`src/rtl/cpu_ctrl_pkg.sv`:
```
// -----------------------------------------------------------------------------
// cpu_ctrl_pkg
// Shared definitions for the instruction issue controller: instruction field
// positions, control opcodes, mode-bit meaning and the issue FSM state type.
// -----------------------------------------------------------------------------
package cpu_ctrl_pkg;

    localparam int INSTR_W = 49;
    localparam int REG_W   = 5;

    // Instruction layout: op | mode | src | dst | lit
    localparam int OP_HI   = 48;
    localparam int OP_LO   = 44;
    localparam int MODE_HI = 43;
    localparam int MODE_LO = 42;
    localparam int SRC_HI  = 41;
    localparam int SRC_LO  = 37;
    localparam int DST_HI  = 36;
    localparam int DST_LO  = 32;
    localparam int LIT_HI  = 31;
    localparam int LIT_LO  = 0;

    // mode[MODE_LIT_BIT]=1 means the literal replaces the src register
    localparam int MODE_LIT_BIT = 0;

    localparam logic [4:0] OP_NOP  = 5'h00;
    localparam logic [4:0] OP_JMP  = 5'h1E;
    localparam logic [4:0] OP_HALT = 5'h1F;

    typedef enum logic [1:0] {
        IDLE   = 2'd0,
        RUN    = 2'd1,
        DRAIN  = 2'd2,
        HALTED = 2'd3
    } state_t;

    // Control ops are executed locally: they neither read nor write registers.
    function automatic logic is_ctrl_op(input logic [4:0] op);
        return (op == OP_NOP) || (op == OP_JMP) || (op == OP_HALT);
    endfunction

endpackage

```
`src/rtl/issue_scoreboard.sv`:
```
// -----------------------------------------------------------------------------
// issue_scoreboard
// Fixed-latency in-flight destination tracker. One {valid, dst} entry is
// inserted every cycle and shifts towards the oldest slot, so a written
// register is considered busy for exactly DEPTH cycles after its insert edge.
//
// Ports:
//   clk, rst_n          clock / async active-low reset
//   ins_v, ins_dst      entry inserted this cycle (ins_v=0 inserts a bubble)
//   rd_src_en, rd_src   src register read by the candidate instruction
//   rd_dst_en, rd_dst   dst register read by the candidate instruction
//   hazard              a valid in-flight entry matches an enabled read
//   empty               no entry survives the coming edge (only the oldest
//                       slot, which is about to retire, may still be valid)
// -----------------------------------------------------------------------------
module issue_scoreboard #(
    parameter int DEPTH = 3,
    parameter int RW    = 5
) (
    input  logic          clk,
    input  logic          rst_n,
    input  logic          ins_v,
    input  logic [RW-1:0] ins_dst,
    input  logic          rd_src_en,
    input  logic [RW-1:0] rd_src,
    input  logic          rd_dst_en,
    input  logic [RW-1:0] rd_dst,
    output logic          hazard,
    output logic          empty
);

    // Index 0 is the newest entry, DEPTH-1 the oldest.
    logic [DEPTH-1:0]          r_vld_pipe;
    logic [DEPTH-1:0][RW-1:0]  r_dst_pipe;
    logic [DEPTH-1:0]          w_hit;
    logic                      w_empty;

    always_ff @(posedge clk or negedge rst_n) begin
        if (!rst_n) begin
            r_vld_pipe <= '0;
            r_dst_pipe <= '0;
        end else begin
            for (int i = DEPTH-1; i > 0; i--) begin
                r_vld_pipe[i] <= r_vld_pipe[i-1];
                r_dst_pipe[i] <= r_dst_pipe[i-1];
            end
            r_vld_pipe[0] <= ins_v;
            r_dst_pipe[0] <= ins_dst;
        end
    end

    for (genvar g = 0; g < DEPTH; g++) begin : g_cmp
        assign w_hit[g] = r_vld_pipe[g] &&
                          ((rd_src_en && (r_dst_pipe[g] == rd_src)) ||
                           (rd_dst_en && (r_dst_pipe[g] == rd_dst)));
    end

    // Look-ahead emptiness lets the drain finish on the same edge that
    // retires the last busy entry.
    always_comb begin
        w_empty = 1'b1;
        for (int i = 0; i < DEPTH-1; i++) begin
            if (r_vld_pipe[i]) w_empty = 1'b0;
        end
    end

    assign hazard = |w_hit;
    assign empty  = w_empty;

endmodule

```
`src/rtl/instr_issue_ctrl.sv`:
```
// -----------------------------------------------------------------------------
// instr_issue_ctrl
// Issue sequencer between the fetch buffer and the decoder. Owns the PC,
// accepts instructions over valid/ready, forwards ordinary ops one cycle
// after accept, stalls on RAW hazards against in-flight destinations and
// executes NOP / JMP / HALT locally.
//
// Ports:
//   clk, rst_n           clock / async active-low reset
//   run                  start / resume (IDLE or HALTED -> RUN)
//   pc                   next fetch address
//   fetch_en             high while in RUN
//   flush                one-cycle pulse after an accepted JMP
//   instr_in/valid/ready instruction handshake from the fetch buffer
//   issue_instr/valid    registered instruction to decode, one-cycle valid
//   stall                RUN with a valid instruction blocked by a hazard
//   halted               high in HALTED
// -----------------------------------------------------------------------------
module instr_issue_ctrl
    import cpu_ctrl_pkg::*;
#(
    parameter int IW         = INSTR_W,
    parameter int PC_W       = 16,
    parameter int PIPE_DEPTH = 3
) (
    input  logic            clk,
    input  logic            rst_n,
    input  logic            run,
    output logic [PC_W-1:0] pc,
    output logic            fetch_en,
    output logic            flush,
    input  logic [IW-1:0]   instr_in,
    input  logic            instr_valid,
    output logic            instr_ready,
    output logic [IW-1:0]   issue_instr,
    output logic            issue_valid,
    output logic            stall,
    output logic            halted
);

    state_t            r_state;
    logic [PC_W-1:0]   r_pc;
    logic              r_flush;
    logic              r_issue_valid;
    logic [IW-1:0]     r_issue_instr;

    logic [4:0]        w_op;
    logic [REG_W-1:0]  w_src;
    logic [REG_W-1:0]  w_dst;
    logic              w_ctrl;
    logic              w_rd_src_en;
    logic              w_rd_dst_en;
    logic              w_hazard;
    logic              w_sb_empty;
    logic              w_ready;
    logic              w_accept;
    logic              w_ins_v;

    assign w_op  = instr_in[OP_HI:OP_LO];
    assign w_src = instr_in[SRC_HI:SRC_LO];
    assign w_dst = instr_in[DST_HI:DST_LO];

    // Two-operand ops always read dst; src only when no literal is used.
    assign w_ctrl      = is_ctrl_op(w_op);
    assign w_rd_dst_en = !w_ctrl;
    assign w_rd_src_en = !w_ctrl && !instr_in[MODE_LO + MODE_LIT_BIT];

    assign w_ready  = (r_state == RUN) && !w_hazard && !r_flush;
    assign w_accept = instr_valid && w_ready;
    // Every cycle inserts into the scoreboard; only accepted writers are valid.
    assign w_ins_v  = w_accept && !w_ctrl;

    issue_scoreboard #(
        .DEPTH (PIPE_DEPTH),
        .RW    (REG_W)
    ) u_sb (
        .clk       (clk),
        .rst_n     (rst_n),
        .ins_v     (w_ins_v),
        .ins_dst   (w_dst),
        .rd_src_en (w_rd_src_en),
        .rd_src    (w_src),
        .rd_dst_en (w_rd_dst_en),
        .rd_dst    (w_dst),
        .hazard    (w_hazard),
        .empty     (w_sb_empty)
    );

    always_ff @(posedge clk or negedge rst_n) begin
        if (!rst_n) begin
            r_state       <= IDLE;
            r_pc          <= '0;
            r_flush       <= 1'b0;
            r_issue_valid <= 1'b0;
            r_issue_instr <= '0;
        end else begin
            r_flush       <= 1'b0;
            r_issue_valid <= 1'b0;
            case (r_state)
                IDLE: begin
                    if (run) r_state <= RUN;
                end
                RUN: begin
                    if (w_accept) begin
                        case (w_op)
                            OP_NOP: begin
                                r_pc <= r_pc + 1'b1;
                            end
                            OP_JMP: begin
                                r_pc    <= instr_in[LIT_LO +: PC_W];
                                r_flush <= 1'b1;
                            end
                            OP_HALT: begin
                                r_pc    <= r_pc + 1'b1;
                                r_state <= DRAIN;
                            end
                            default: begin
                                r_pc          <= r_pc + 1'b1;
                                r_issue_instr <= instr_in;
                                r_issue_valid <= 1'b1;
                            end
                        endcase
                    end
                end
                DRAIN: begin
                    if (w_sb_empty) r_state <= HALTED;
                end
                HALTED: begin
                    if (run) r_state <= RUN;
                end
                default: r_state <= IDLE;
            endcase
        end
    end

    assign pc          = r_pc;
    assign fetch_en    = (r_state == RUN);
    assign halted      = (r_state == HALTED);
    assign flush       = r_flush;
    assign instr_ready = w_ready;
    assign issue_instr = r_issue_instr;
    assign issue_valid = r_issue_valid;
    assign stall       = (r_state == RUN) && instr_valid && w_hazard;

endmodule

```
`config.mk`:
```
export PLATFORM = ihp-sg13g2
export DESIGN_NAME = instr_issue_ctrl
export DESIGN_NICKNAME = d
export VERILOG_FILES = /design/src/rtl/cpu_ctrl_pkg.sv /design/src/rtl/issue_scoreboard.sv /design/src/rtl/instr_issue_ctrl.sv
export SDC_FILE = /design/constraint.sdc
export NUM_CORES = 1
export LEC_CHECK = 0
export ABC_AREA = 1
export BUFFER_PORTS_ARGS = -buffer_cell sg13g2_buf_2
export CORE_MARGIN = 20
export CORE_UTILIZATION = 42
export DETAILED_ROUTE_END_ITERATION = 8
export PLACE_DENSITY_LB_ADDON = 0.1
export SETUP_SLACK_MARGIN = 0.5
export SLEW_MARGIN = 20
export SYNTH_ARGS = -nofsm -noshare
export SYNTH_HDL_FRONTEND = slang
export SYNTH_SLANG_ARGS = --single-unit
```
`constraint.sdc`:
```
create_clock -name clk -period 1.52 [get_ports clk]
set_input_delay 0.152 -clock clk [delete_from_list [all_inputs] [get_ports clk]]
set_output_delay 0.152 -clock clk [all_outputs]
set_load 0.05 [all_outputs]
```
After elaboration in Yosys (flattened, before gate mapping)
Index checks and enable logic that the tools add are counted. W data, S select, Z words.

Flip-flop bits (word level): 87. Bits of input ports: 53. Output and inout bits: 71. Word-level logic and storage cells: 73.

$add $sub $neg: 1. Equality and inequality tests: 15. Multiplexer cells: 14. Bitwise operators: 1. Reduce and logical (&&, ||, !) cells: 33.

Operators by type and width (count): $eq A5 B5 Y1 (6); $add A16 B1 Y16 const B (1); $logic_and A1 B1 Y1 (16); $mux W16 (1); $eq A5 B5 Y1 const B (2); $mux W1 (8); $mux W2 (4); $ne A2 B1 Y1 const B (4); $pmux W2 S3 (1); $reduce_or A3 Y1 (2); $logic_not A5 Y1 (1); $logic_or A1 B1 Y1 (5); $eq A2 B2 Y1 const B (2); $logic_not A1 Y1 (4); $reduce_and A4 Y1 (1); $reduce_and A3 Y1 (1); $eq A2 B1 Y1 const B (1); $logic_not A2 Y1 (1); $reduce_and A2 Y1 (1); $reduce_or A2 Y1 (1); $not A1 Y1 (1).

Longest topological paths before layout
Gate-level depths: netlist of the first run.

Depth after elaboration: 15. Gate-level depth with buffers: 16. Depth with buffers taken out: 14.

Modules after synthesis
From an unflattened synthesis of the first run, not the netlist that was laid out.

Cells, all modules: 375. Area, all modules: 7144.8 um^2.

By module, submodules not included: instr_issue_ctrl (times used 1, cells an instance 269, area an instance 5461.0 um^2, seq. area each 3380.2 um^2); issue_scoreboard (times used 1, cells an instance 106, area an instance 1683.8 um^2, seq. area each 881.8 um^2).

Least setup slack after synthesis of the first run
OpenSTA, ideal clock, no wires.

Path kind: reg2reg. From: register r_pc[0], in the netlist pc[0]. To: register r_pc[15], in the netlist pc[15]. Library setup time: 119 ps. Arrival time: 1557 ps. Data required time: 1401 ps. Setup slack: -156 ps. Stages on the path, launching flop included: 10. Path buffers: 0. Period minus slack after synthesis: 1676 ps. Cells stage by stage: dfrbpq_1 -> nand3_1 -> nor3_2 -> nand4_1 -> nor3_2 -> nand4_1 -> nor3_2 -> nand2_2 -> nand2_1 -> nor2b_2.

Longest elaborated chain between the ends: 2.

RTL lines: from (decl) (line instr_issue_ctrl.sv:42) `logic [PC_W-1:0] r_pc;`; from (signal assigned) (line instr_issue_ctrl.sv:107) `r_pc <= r_pc + 1'b1;`; from (signal assigned) (line instr_issue_ctrl.sv:110) `r_pc <= instr_in[LIT_LO +: PC_W];`; from (signal assigned) (line instr_issue_ctrl.sv:114) `r_pc <= r_pc + 1'b1;`; $add A16 B1 Y16 (line instr_issue_ctrl.sv:107, instr_issue_ctrl.sv:114, instr_issue_ctrl.sv:118); $mux W16.

Every way passes these cells. A chain may end at the register's enable or synchronous reset.

Worst setup path after layout of the first run
From: register u_sb.r_dst_pipe[8] (netlist name). To: register r_issue_instr[22], in the netlist issue_instr[22].

Longest elaborated chain between the ends: 10. Elaborated cells between the ends (all ways): 12. Classes of those cells: eq/ne (2); reduce/logical (10).

RTL lines: from (decl) (line issue_scoreboard.sv:34) `logic [DEPTH-1:0][RW-1:0] r_dst_pipe;`; from (signal, indexed assignment) (line issue_scoreboard.sv:45) `r_dst_pipe[i] <= r_dst_pipe[i-1];`; $eq A5 B5 Y1 (on tied branches) (line issue_scoreboard.sv:54, issue_scoreboard.sv:55); $logic_and A1 B1 Y1 (on tied branches) (line issue_scoreboard.sv:54, issue_scoreboard.sv:55); $logic_or A1 B1 Y1 * (line issue_scoreboard.sv:54) `((rd_src_en && (r_dst_pipe[g] == rd_src)) ||`; $logic_and A1 B1 Y1 * (line issue_scoreboard.sv:53) `assign w_hit[g] = r_vld_pipe[g] &&`; $reduce_or A3 Y1 * (line issue_scoreboard.sv:67) `assign hazard = |w_hit;`; $logic_not A1 Y1 * (line instr_issue_ctrl.sv:68) `assign w_ready = (r_state == RUN) && !w_hazard && !r_flush;`; $logic_and A1 B1 Y1 * (2 in a row) (line instr_issue_ctrl.sv:68); $logic_and A1 B1 Y1 * (line instr_issue_ctrl.sv:69) `assign w_accept = instr_valid && w_ready;`; $reduce_and A3 Y1 (no source line) *; to (signal assigned) (line instr_issue_ctrl.sv:119) `r_issue_instr <= instr_in;`; to (decl) (line instr_issue_ctrl.sv:45) `logic [IW-1:0] r_issue_instr;`.

Mark *: on every way between the ends. The rest lies on a longest branch, timed or not.

==> impl_metrics.csv, run 1 <==
group,metric,value,unit
synth,synth_seq_cells,86,
drt,routedWlPerCell,23.5,um
clock_tree,cts_sinks,86,
sta,slew_viol_final,0,
global_routing,grt_max_degree,17,
die,design.core.area,16900,um^2
clock_tree,cts_buffers,17,
power_and_ir_drop,p_leak,456,nW
sta,fin_setup_tns,0,ps
setup_path,critPathMaxFanout,5,
sta,rsz0062_at_grt,"true",
synth,synth_top_area_share,57.8,%
global_routing,grt_antenna_before_repair,0,
sta,period_share,95.6,%
die,io_pins,124,
die,start_util,43.1,%
setup_path,criticalPathCategory,"register to register",
synth,ys_warn_count,1,
final_layout,final_area,11100,um^2
global_routing,gr-total-overflow,0,
die,nWellTaps,0,
setup_path,end_kind,"register",
final_layout,final_core_util,66.0,%
placed_design,dp_cells,618,
drt,wirelength,17000,um
sta,period_needed,1450,ps
worst_hold_path,hold_path.class,"primary input to register",
clock_tree,cts_tree,"built",
final_layout,diodes,0,
drt,wl_metal2,9140,um
synth,netlist_area,7290,um^2
run_status,failed_checks,"fanout limit",
setup_path,path_cells,"xor2_1, nor2_1, nand2_1, nand2_1, nand2_1, nand3_1, nand2_2, nand2_2, nor2_2, nand2_2, buf_8, buf_16, buf_16, o21ai_1",
final_layout,drive_gt1_share,37.4,%
die,num_rows,34,
sta,hold_viol,0,
global_routing,grt_pass1_vias,4009,
power_and_ir_drop,p_total,10.4,mW
sta,setup_viol,0,
clock_tree,cts.reportedPaths.clkPinSlew,40,ps
drt,ant_nets,0,
die,die_x,172,um
clock_tree,clk_latency,330,ps
sta,max_freq,688,MHz
synth,syn_nets,512,
synth,syn_area_per_cell,15.9,um^2
final_layout,layout_commonest_cell,"buf_2",
placed_design,port_buffers,123,
setup_path,cp_slowest_stage_delay,200,ps
setup_path,startpoint_type,"register",
setup_path,critPathTopFamily,"simple AND/OR/NAND/NOR gates",
placed_design,place_area,8940,um^2
final_layout,mostFrequentLayoutCells,"buf_2, inv_1, dfrbpq_1",
drt,via_per_inst,5.12,
run,cap_violations,0,
drt,top_layer,"Metal4",
global_routing,grt_usage,7.83,%
setup_path,cpMaxStageDelayCell,"dfrbpq_2",
sta,worst_hold_slack,11.4,ps
die,die_h,172,um
placed_design,place_hpwl,12600,um
die,fp.dieArea,29500,um^2
setup_path,crit_buf_inv,3,
clock_tree,cts_max_level,4,
setup_path,required,1720,ps
drt,drc,0,
sta,clock_skew,5.23,ps
sta,setup_ws,67.2,ps
global_routing,grt_pass1_wl,26000,um
placed_design,dp_slack,-29.3,ps
drt,dr.pass1.iters,4,
final_layout,fin_cells,725,
power_and_ir_drop,ir_worst_vdd,10.7,mV
run_status,status,"complete, but fails checks",
final_layout,fillers,841,
placed_design,gp_congestion,0.543,
synth,synthTopCellsByArea,"dfrbpq_1, nand2_1, o21ai_1, inv_1, nor2_1",
synth,synth.distinct_cells,23,
setup_path,cp_data_arrival_time,1660,ps
final_layout,num-nets-final,765,
power_and_ir_drop,power.density,936,nW/um^2
drt,metal3_wirelength,7670,um
clock_tree,cts_root_buffer,"buf_4",
drt,via_count,3712,
synth,yosysSeqAreaShare,57.8,%
drt,drt-initial-drc-count,133,
clock_tree,cts_buffer_depth,2,
synth,yosysTopAreaCell,"dfrbpq_1",
final_layout,areaGrowthSynthToFinish,52.9,%
sta,tightest_slew,253,ps
synth,netlist_instances,459,
sta,drv_fanout,1,
sta,timing.slew.headroom,89.9,%
drt,wl_metal4,228,um
-- per-layer routing --
metal,vias up,GRT usage (%)
Metal5,-,0
Metal1,2036,-
Metal2,1630,19.4
Metal3,46,12.7
Metal4,0,0
-- worst paths after layout --
check | from | endpoint | slack, ps | depth (start not counted)
max | u_sb.r_dst_pipe[8] | issue_instr[22] | 70 | 14
min | instr_in[4] | issue_instr[4] | 10 | 3
min reg2reg | u_sb.r_vld_pipe[1] | u_sb.r_vld_pipe[2] | 230 | 0
max in group asynchronous | rst_n | u_sb.r_dst_pipe[0] | 940 | 3
max reg2reg | u_sb.r_dst_pipe[8] | issue_instr[22] | 70 | 14
min in group asynchronous | rst_n | pc[8] | 80 | 1
-- cell usage after synthesis (all sizes together) --
cell	n
nand2	102
dfrbpq	86
o21ai	71
inv	70
nor2	39
xnor2	16
buf	15
xor2	14
a21oi	11
nand3	9
nor3	7
nand4	4
nor2b	4
nand3b	3
a22oi	2
nand2b	2
nor4	2
mux2	1
or2	1
-- flip-flops by register name, indices dropped and copies added, names as in the netlist --
name             cells
r_state              2
u_sb.r_dst_pipe     15
u_sb.r_vld_pipe      3
flush                1
issue_instr         49
pc                  16
-- cells by family (layout without fill, tap and decap cells) --
logic type             count (synthesis)  after routing  synth area share (%)
XOR/XNOR                              30             30                  5.97
buffers and inverters                 85            351                  6.79
AO/OA/AOI/OAI                         84             84                  10.5
AND/OR/NAND/NOR                      173            173                  18.7
flip-flops                            86             86                  57.8
multiplexers                           1              1                 0.249
-- layout make-up --
cell class	count	area, um^2	share of cell area, %
Clock buffer	22	428	3.84
Inverter	70	397	3.56
Clock inverter	10	54.4	0.488
Sequential cell	86	4240	38.0
Timing Repair Buffer	249	3220	28.9
Multi-Input combinational cell	288	2820	25.3
-- worst reg2reg max path: stages, from the launching register on --
cell	delay (ps)
dfrbpq_2	200
xor2_1	130
nor2_1	60
nand2_1	40
nand2_1	60
nand2_1	40
nand3_1	90
nand2_2	70
nand2_2	80
nor2_2	80
nand2_2	100
buf_8	130
buf_16	80
buf_16	70
o21ai_1	90
-- power breakdown --
part / switching [mW] / total, mW / internal, mW
clock: 0.618 / 1.47 / 0.850
sequential: 0.378 / 4.60 / 4.22
combinational: 2.54 / 4.37 / 1.83
-- what timing repair did --
item	4_1_cts	5_1_grt
endpoints found under the hold margin	28	2
pin swaps	12	24
gates resized for setup	75	35
setup buffers	33	13
hold buffers	27	2
endpoints found under the setup margin	71	73
(Power assumes the default switching activity.)
==> run 2: changes to the inputs <==
GPL_TIMING_DRIVEN = 0   (was default)
==> run 2 against run 1 <==
- the run ends with fanout limit, setup timing unresolved
- worst hold slack better by 7.0 ps
- sequential share of layout area shrank 1.2 points
- routed wire length up 6.5%
- global-route usage grew 0.55 points
- first-iteration DRC count rose by 13%
- critical path type unchanged
- critical endpoint is now pc[9]
- highest routed layer unchanged
==> impl_metrics.csv, run 2 (synthesized netlist as in run 1, its figures left out) <==
group,metric,value,unit
run_status,status,"complete, but fails checks",
run_status,failed_checks,"fanout limit, setup timing",
sta,tightest_slew,256,ps
setup_path,cp_data_arrival_time,1830,ps
global_routing,grt_pass1_vias,4015,
clock_tree,cts_buffer_depth,2,
worst_hold_path,hold_path.class,"primary input to register",
power_and_ir_drop,ir_worst_vdd,7.67,mV
setup_path,critPathMaxFanout,4,
clock_tree,cts_max_level,4,
setup_path,ff2ff_path_depth,19,
placed_design,dp_slack,-1180,ps
final_layout,final_area,11500,um^2
sta,setup_viol,38,
drt,dr.pass1.iters,4,
sta,rsz0062_at_grt,"true",
global_routing,grt_usage,8.39,%
setup_path,reg2reg_to,"pc[9]",
global_routing,grt_antenna_before_repair,0,
global_routing,grt_pass1_wl,27400,um
final_layout,diodes,0,
drt,top_layer,"Metal4",
clock_tree,clk_latency,340,ps
final_layout,mostFrequentLayoutCells,"buf_2, inv_1, o21ai_1, dfrbpq_1, nand2_2",
drt,routedWlPerCell,25.0,um
final_layout,layout_commonest_cell,"buf_2",
power_and_ir_drop,power.density,937,nW/um^2
placed_design,place_hpwl,13400,um
sta,period_share,105,%
die,fp.dieArea,29500,um^2
clock_tree,cts_buffers,17,
global_routing,grt_max_degree,17,
drt,wl_metal2,9410,um
final_layout,num-nets-final,766,
drt,via_count,3871,
placed_design,gp_congestion,0.547,
setup_path,criticalPathCategory,"register to register",
sta,slew_viol_final,0,
die,io_pins,124,
final_layout,largest_register_ffs,49,
drt,drc,0,
run,cap_violations,0,
setup_path,r2r_slack,-80,ps
final_layout,final_core_util,68.1,%
die,die_x,172,um
die,start_util,43.1,%
setup_path,crit-reg2reg-launch,"u_sb.r_dst_pipe[5]",
final_layout,areaGrowthSynthToFinish,57.9,%
placed_design,place_area,9300,um^2
clock_tree,cts.reportedPaths.clkPinSlew,40,ps
power_and_ir_drop,p_leak,451,nW
drt,via_per_inst,5.33,
drt,drt-initial-drc-count,150,
sta,clock_skew,5.93,ps
global_routing,gr-total-overflow,0,
setup_path,required,1750,ps
clock_tree,cts_tree,"built",
drt,wl_metal4,646,um
setup_path,setup.worst_path.start,"u_sb.r_dst_pipe[5]",
drt,metal3_wirelength,8100,um
placed_design,port_buffers,123,
die,num_rows,34,
sta,drv_fanout,1,
sta,timing.slew.headroom,89.8,%
sta,fin_setup_tns,-1680,ps
clock_tree,cts_sinks,86,
die,nWellTaps,0,
final_layout,fillers,780,
sta,hold_viol,0,
sta,setup_ws,-83.3,ps
power_and_ir_drop,p_total,10.8,mW
drt,ant_nets,0,
die,die_h,172,um
sta,max_freq,624,MHz
drt,wirelength,18100,um
setup_path,startpoint_type,"register",
setup_path,end_kind,"register",
sta,period_needed,1600,ps
final_layout,drive_gt1_share,40.8,%
clock_tree,cts_root_buffer,"buf_4",
die,design.core.area,16900,um^2
setup_path,crit_end,"pc[9]",
## run 2: routing by layer
layer   GRT usage [%]  vias up
Metal1              -     2044
Metal2           20.8     1746
Metal3           13.4       81
Metal4          0.203        0
Metal5              0        -
## run 2: repair_timing
action	CTS	global route
hold buffers	29	1
pin swaps	29	15
hold endpoints to repair	31	1
setup buffers	36	15
resized for setup	83	34
endpoints found under the setup margin	72	74
## run 2: worst min path at each step
stage,depth (start not counted),startpoint,endpoint
2_1_floorplan,0,instr_in[32],u_sb.r_dst_pipe[0]
3_3_place_gp,0,u_sb.r_vld_pipe[1],u_sb.r_vld_pipe[2]
3_5_place_dp,0,u_sb.r_vld_pipe[1],u_sb.r_vld_pipe[2]
4_1_cts,1,instr_in[36],u_sb.r_dst_pipe[4]
5_1_grt,3,instr_in[45],issue_instr[45]
6_report,3,instr_in[45],issue_instr[45]
## run 2: through the flow
step,hold slack (ps),std cells
2_1_floorplan,184,459
3_3_place_gp,207,582
3_5_place_dp,208,613
4_1_cts,-51.3,710
5_1_grt,2.41,726
6_report,18.4,726
## run 2: layout make-up
cell class                      count  area [um^2]  share of cell area, %
Clock inverter                     10         54.4                  0.473
Clock buffer                       22          428                   3.72
Multi-Input combinational cell    288         2860                   24.8
Inverter                           70          397                   3.45
Timing Repair Buffer              235         2950                   25.6
Buffer                             15          586                   5.09
Sequential cell                    86         4240                   36.8
## run 2: critical path, stage by stage (launching register included)
cell	delay (ps)
dfrbpq_2	190
xnor2_1	110
nand2_1	50
nor2_1	30
nand2_1	40
nand2_2	50
nand2_1	40
nand3_1	110
nand2_2	70
buf_2	90
buf_1	70
buf_2	70
nand3_1	60
buf_2	100
buf_8	80
nor2_2	70
buf_2	110
nand2_1	50
o21ai_1	50
nor2_1	50
## run 2: report_power, final
part | internal [mW] | total [mW] | switching [mW]
combinational | 2.07 | 4.73 | 2.66
sequential | 4.22 | 4.59 | 0.366
clock | 0.850 | 1.46 | 0.610
==> run 3: changes to the inputs <==
CORE_UTILIZATION = 25   (was 42)
==> run 3 against run 2 <==
- the flow still finishes with violations (fanout limit, setup timing)
- maximum frequency is 3.1% lower
- first-iteration DRC count fell by 21%
- critical endpoint is now instr_ready
- sequential cell count stayed put
- critical path type is now register to output pin
- via count down 3.0%
- routed wire length up 13%
- die area rose by 51%
==> impl_metrics.csv, run 3 (synthesized netlist as in run 1, its figures left out) <==
group,metric,value,unit
run_status,failed_checks,"fanout limit, setup timing",
clock_tree,cts_sinks,86,
setup_path,criticalPathCategory,"register to output pin",
clock_tree,cts_buffer_depth,2,
global_routing,grt_pass1_wl,30100,um
power_and_ir_drop,p_leak,1120,nW
setup_path,critPathMaxFanout,3,
final_layout,multi_input_area,2860,um^2
power_and_ir_drop,comb_power_share,42.2,%
final_layout,mostFrequentLayoutCells,"buf_2, inv_1, dfrbpq_1",
final_layout,layout_commonest_cell,"buf_2",
sta,period_needed,1650,ps
drt,drc,0,
drt,via_per_inst,5.17,
die,fp.dieArea,44400,um^2
power_and_ir_drop,p_switching,3.86,mW
final_layout,regArea,4230,um^2
drt,metal3_wirelength,8550,um
drt,wl_metal2,11600,um
setup_path,r2r_slack,-130,ps
power_and_ir_drop,swShare,32.1,%
global_routing,gr-total-overflow,0,
die,nWellTaps,0,
final_layout,num-nets-final,771,
sta,clock_skew,3.65,ps
worst_hold_path,hold_path.class,"primary input to register",
clock_tree,cts.reportedPaths.clkPinSlew,30,ps
drt,wirelength,20500,um
setup_path,ff2ff_path_depth,18,
placed_design,place_hpwl,15300,um
sta,rsz0062_at_grt,"true",
setup_path,cp_data_arrival_time,1500,ps
worst_hold_path,worstHoldStart,"instr_in[14]",
sta,period_share,109,%
sta,drv_fanout,1,
final_layout,largest_register_ffs,49,
drt,routedWlPerCell,28.3,um
placed_design,gp_congestion,0.519,
final_layout,diodes,0,
sta,timing.slew.headroom,89.8,%
power_and_ir_drop,ir_worst_vdd,7.32,mV
setup_path,startpoint_type,"register",
die,start_util,25.7,%
run_status,status,"complete, but fails checks",
worst_hold_path,hold_depth,3,
drt,via_count,3755,
power_and_ir_drop,p_seq_share,38.2,%
sta,max_freq,604,MHz
sta,fin_setup_tns,-4970,ps
sta,slew_viol_final,0,
sta,hold_viol,0,
die,die_h,211,um
global_routing,grt_max_degree,17,
sta,setup_viol,66,
sta,tightest_slew,255,ps
die,num_rows,44,
placed_design,dp_slack,-1250,ps
setup_path,crit-reg2reg-launch,"pc[0]",
setup_path,required,1370,ps
global_routing,grt_pass1_vias,4000,
placed_design,port_buffers,123,
die,die_x,211,um
clock_tree,cts_root_buffer,"buf_8",
clock_tree,clk_latency,300,ps
clock_tree,cts_tree,"built",
final_layout,drive_gt1_share,42.4,%
clock_tree,cts_buffers,17,
global_routing,grt_antenna_before_repair,0,
power_and_ir_drop,pwr-share-clk,19.7,%
die,io_pins,124,
drt,dr.pass1.iters,4,
final_layout,fillers,1742,
drt,ant_nets,0,
final_layout,areaGrowthSynthToFinish,66.5,%
sta,setup_ws,-135,ps
run,cap_violations,0,
drt,drt-initial-drc-count,118,
setup_path,reg2reg_to,"pc[4]",
worst_hold_path,hold_path_end,"pc[14]",
clock_tree,cts_max_level,4,
power_and_ir_drop,power.density,990,nW/um^2
global_routing,grt_usage,6.26,%
die,design.core.area,28300,um^2
power_and_ir_drop,internal_power,8.16,mW
drt,wl_metal4,413,um
setup_path,end_kind,"output pin",
[run 3: layout make-up]
type	instances	share of cell area, %
Buffer	15	5.01
Clock buffer	17	6.17
Clock inverter	10	0.448
Inverter	70	3.27
Multi-Input combinational cell	288	23.6
Sequential cell	86	34.9
Timing Repair Buffer	240	26.6
[run 3: per-layer routing]
layer	GRT usage, %	part of all wire (%)	up-vias
Metal1	-	-	2055
Metal4	0	2.0	0
Metal2	16.4	56	1654
Metal5	0	0	-
Metal3	9.39	42	46
[run 3: how the worst max path moves through the flow]
stage / depth (start not counted) / endpoint / startpoint / slack (ps)
floorplan: 9 / pc[15] / pc[0] / -30
global placement: 9 / pc[15] / pc[0] / -280
detailed placement: 19 / issue_instr[7] / instr_in[36] / -1250
CTS: 16 / instr_ready / u_sb.r_dst_pipe[9] / -140
global route: 16 / instr_ready / u_sb.r_dst_pipe[14] / -270
finish: 16 / instr_ready / u_sb.r_dst_pipe[9] / -130
[run 3: power by group through the flow]
stage,Combinational (mW),Sequential (mW),Clock [mW]
2_1_floorplan,1.48,5.82,0
3_3_place_gp,3.79,4.61,0
3_5_place_dp,3.93,4.63,0
4_1_cts,4.62,4.59,2.42
5_1_grt,5.39,4.67,2.51
6_report,5.07,4.59,2.36
[run 3: per-stage QoR]
| step | instances | hold slack [ps] | instance area, um^2 | util (%) | power (mW) |
|---|---|---|---|---|---|
| final | 726 | 26.7 | 12100 | 42.8 | 12.0 |
| after global routing | 726 | 2.48 | 12100 | 42.8 | 12.6 |
| after CTS | 711 | 2.57 | 11400 | 40.4 | 11.6 |
| after detailed placement | 613 | 210 | 9300 | 32.8 | 8.55 |
| after global placement | 582 | 211 | 9080 | 32.0 | 8.41 |
| after floorplan | 459 | 184 | 7960 | - | 7.31 |
[run 3: what timing repair did]
| item | 4_1_cts | 5_1_grt |
|---|---|---|
| hold buffers | 16 | 0 |
| hold endpoints to repair | 16 | 0 |
| setup buffers | 55 | 15 |
| endpoints found under the setup margin | 76 | 79 |
| pin swaps | 29 | 20 |
| gates resized for setup | 76 | 61 |
[run 3: critical path, stage by stage, from the launching register on]
cell      delay [ps]
dfrbpq_2         190
xnor2_1          100
nand2_1           90
nor2_2            70
nand2_2           50
nand2_2           40
nand2_1           50
nand3_1           50
nand2_2           60
nand2_2           60
buf_1             70
buf_1             70
buf_1             60
buf_1             60
buf_2             80
inv_4             30
buf_8             80
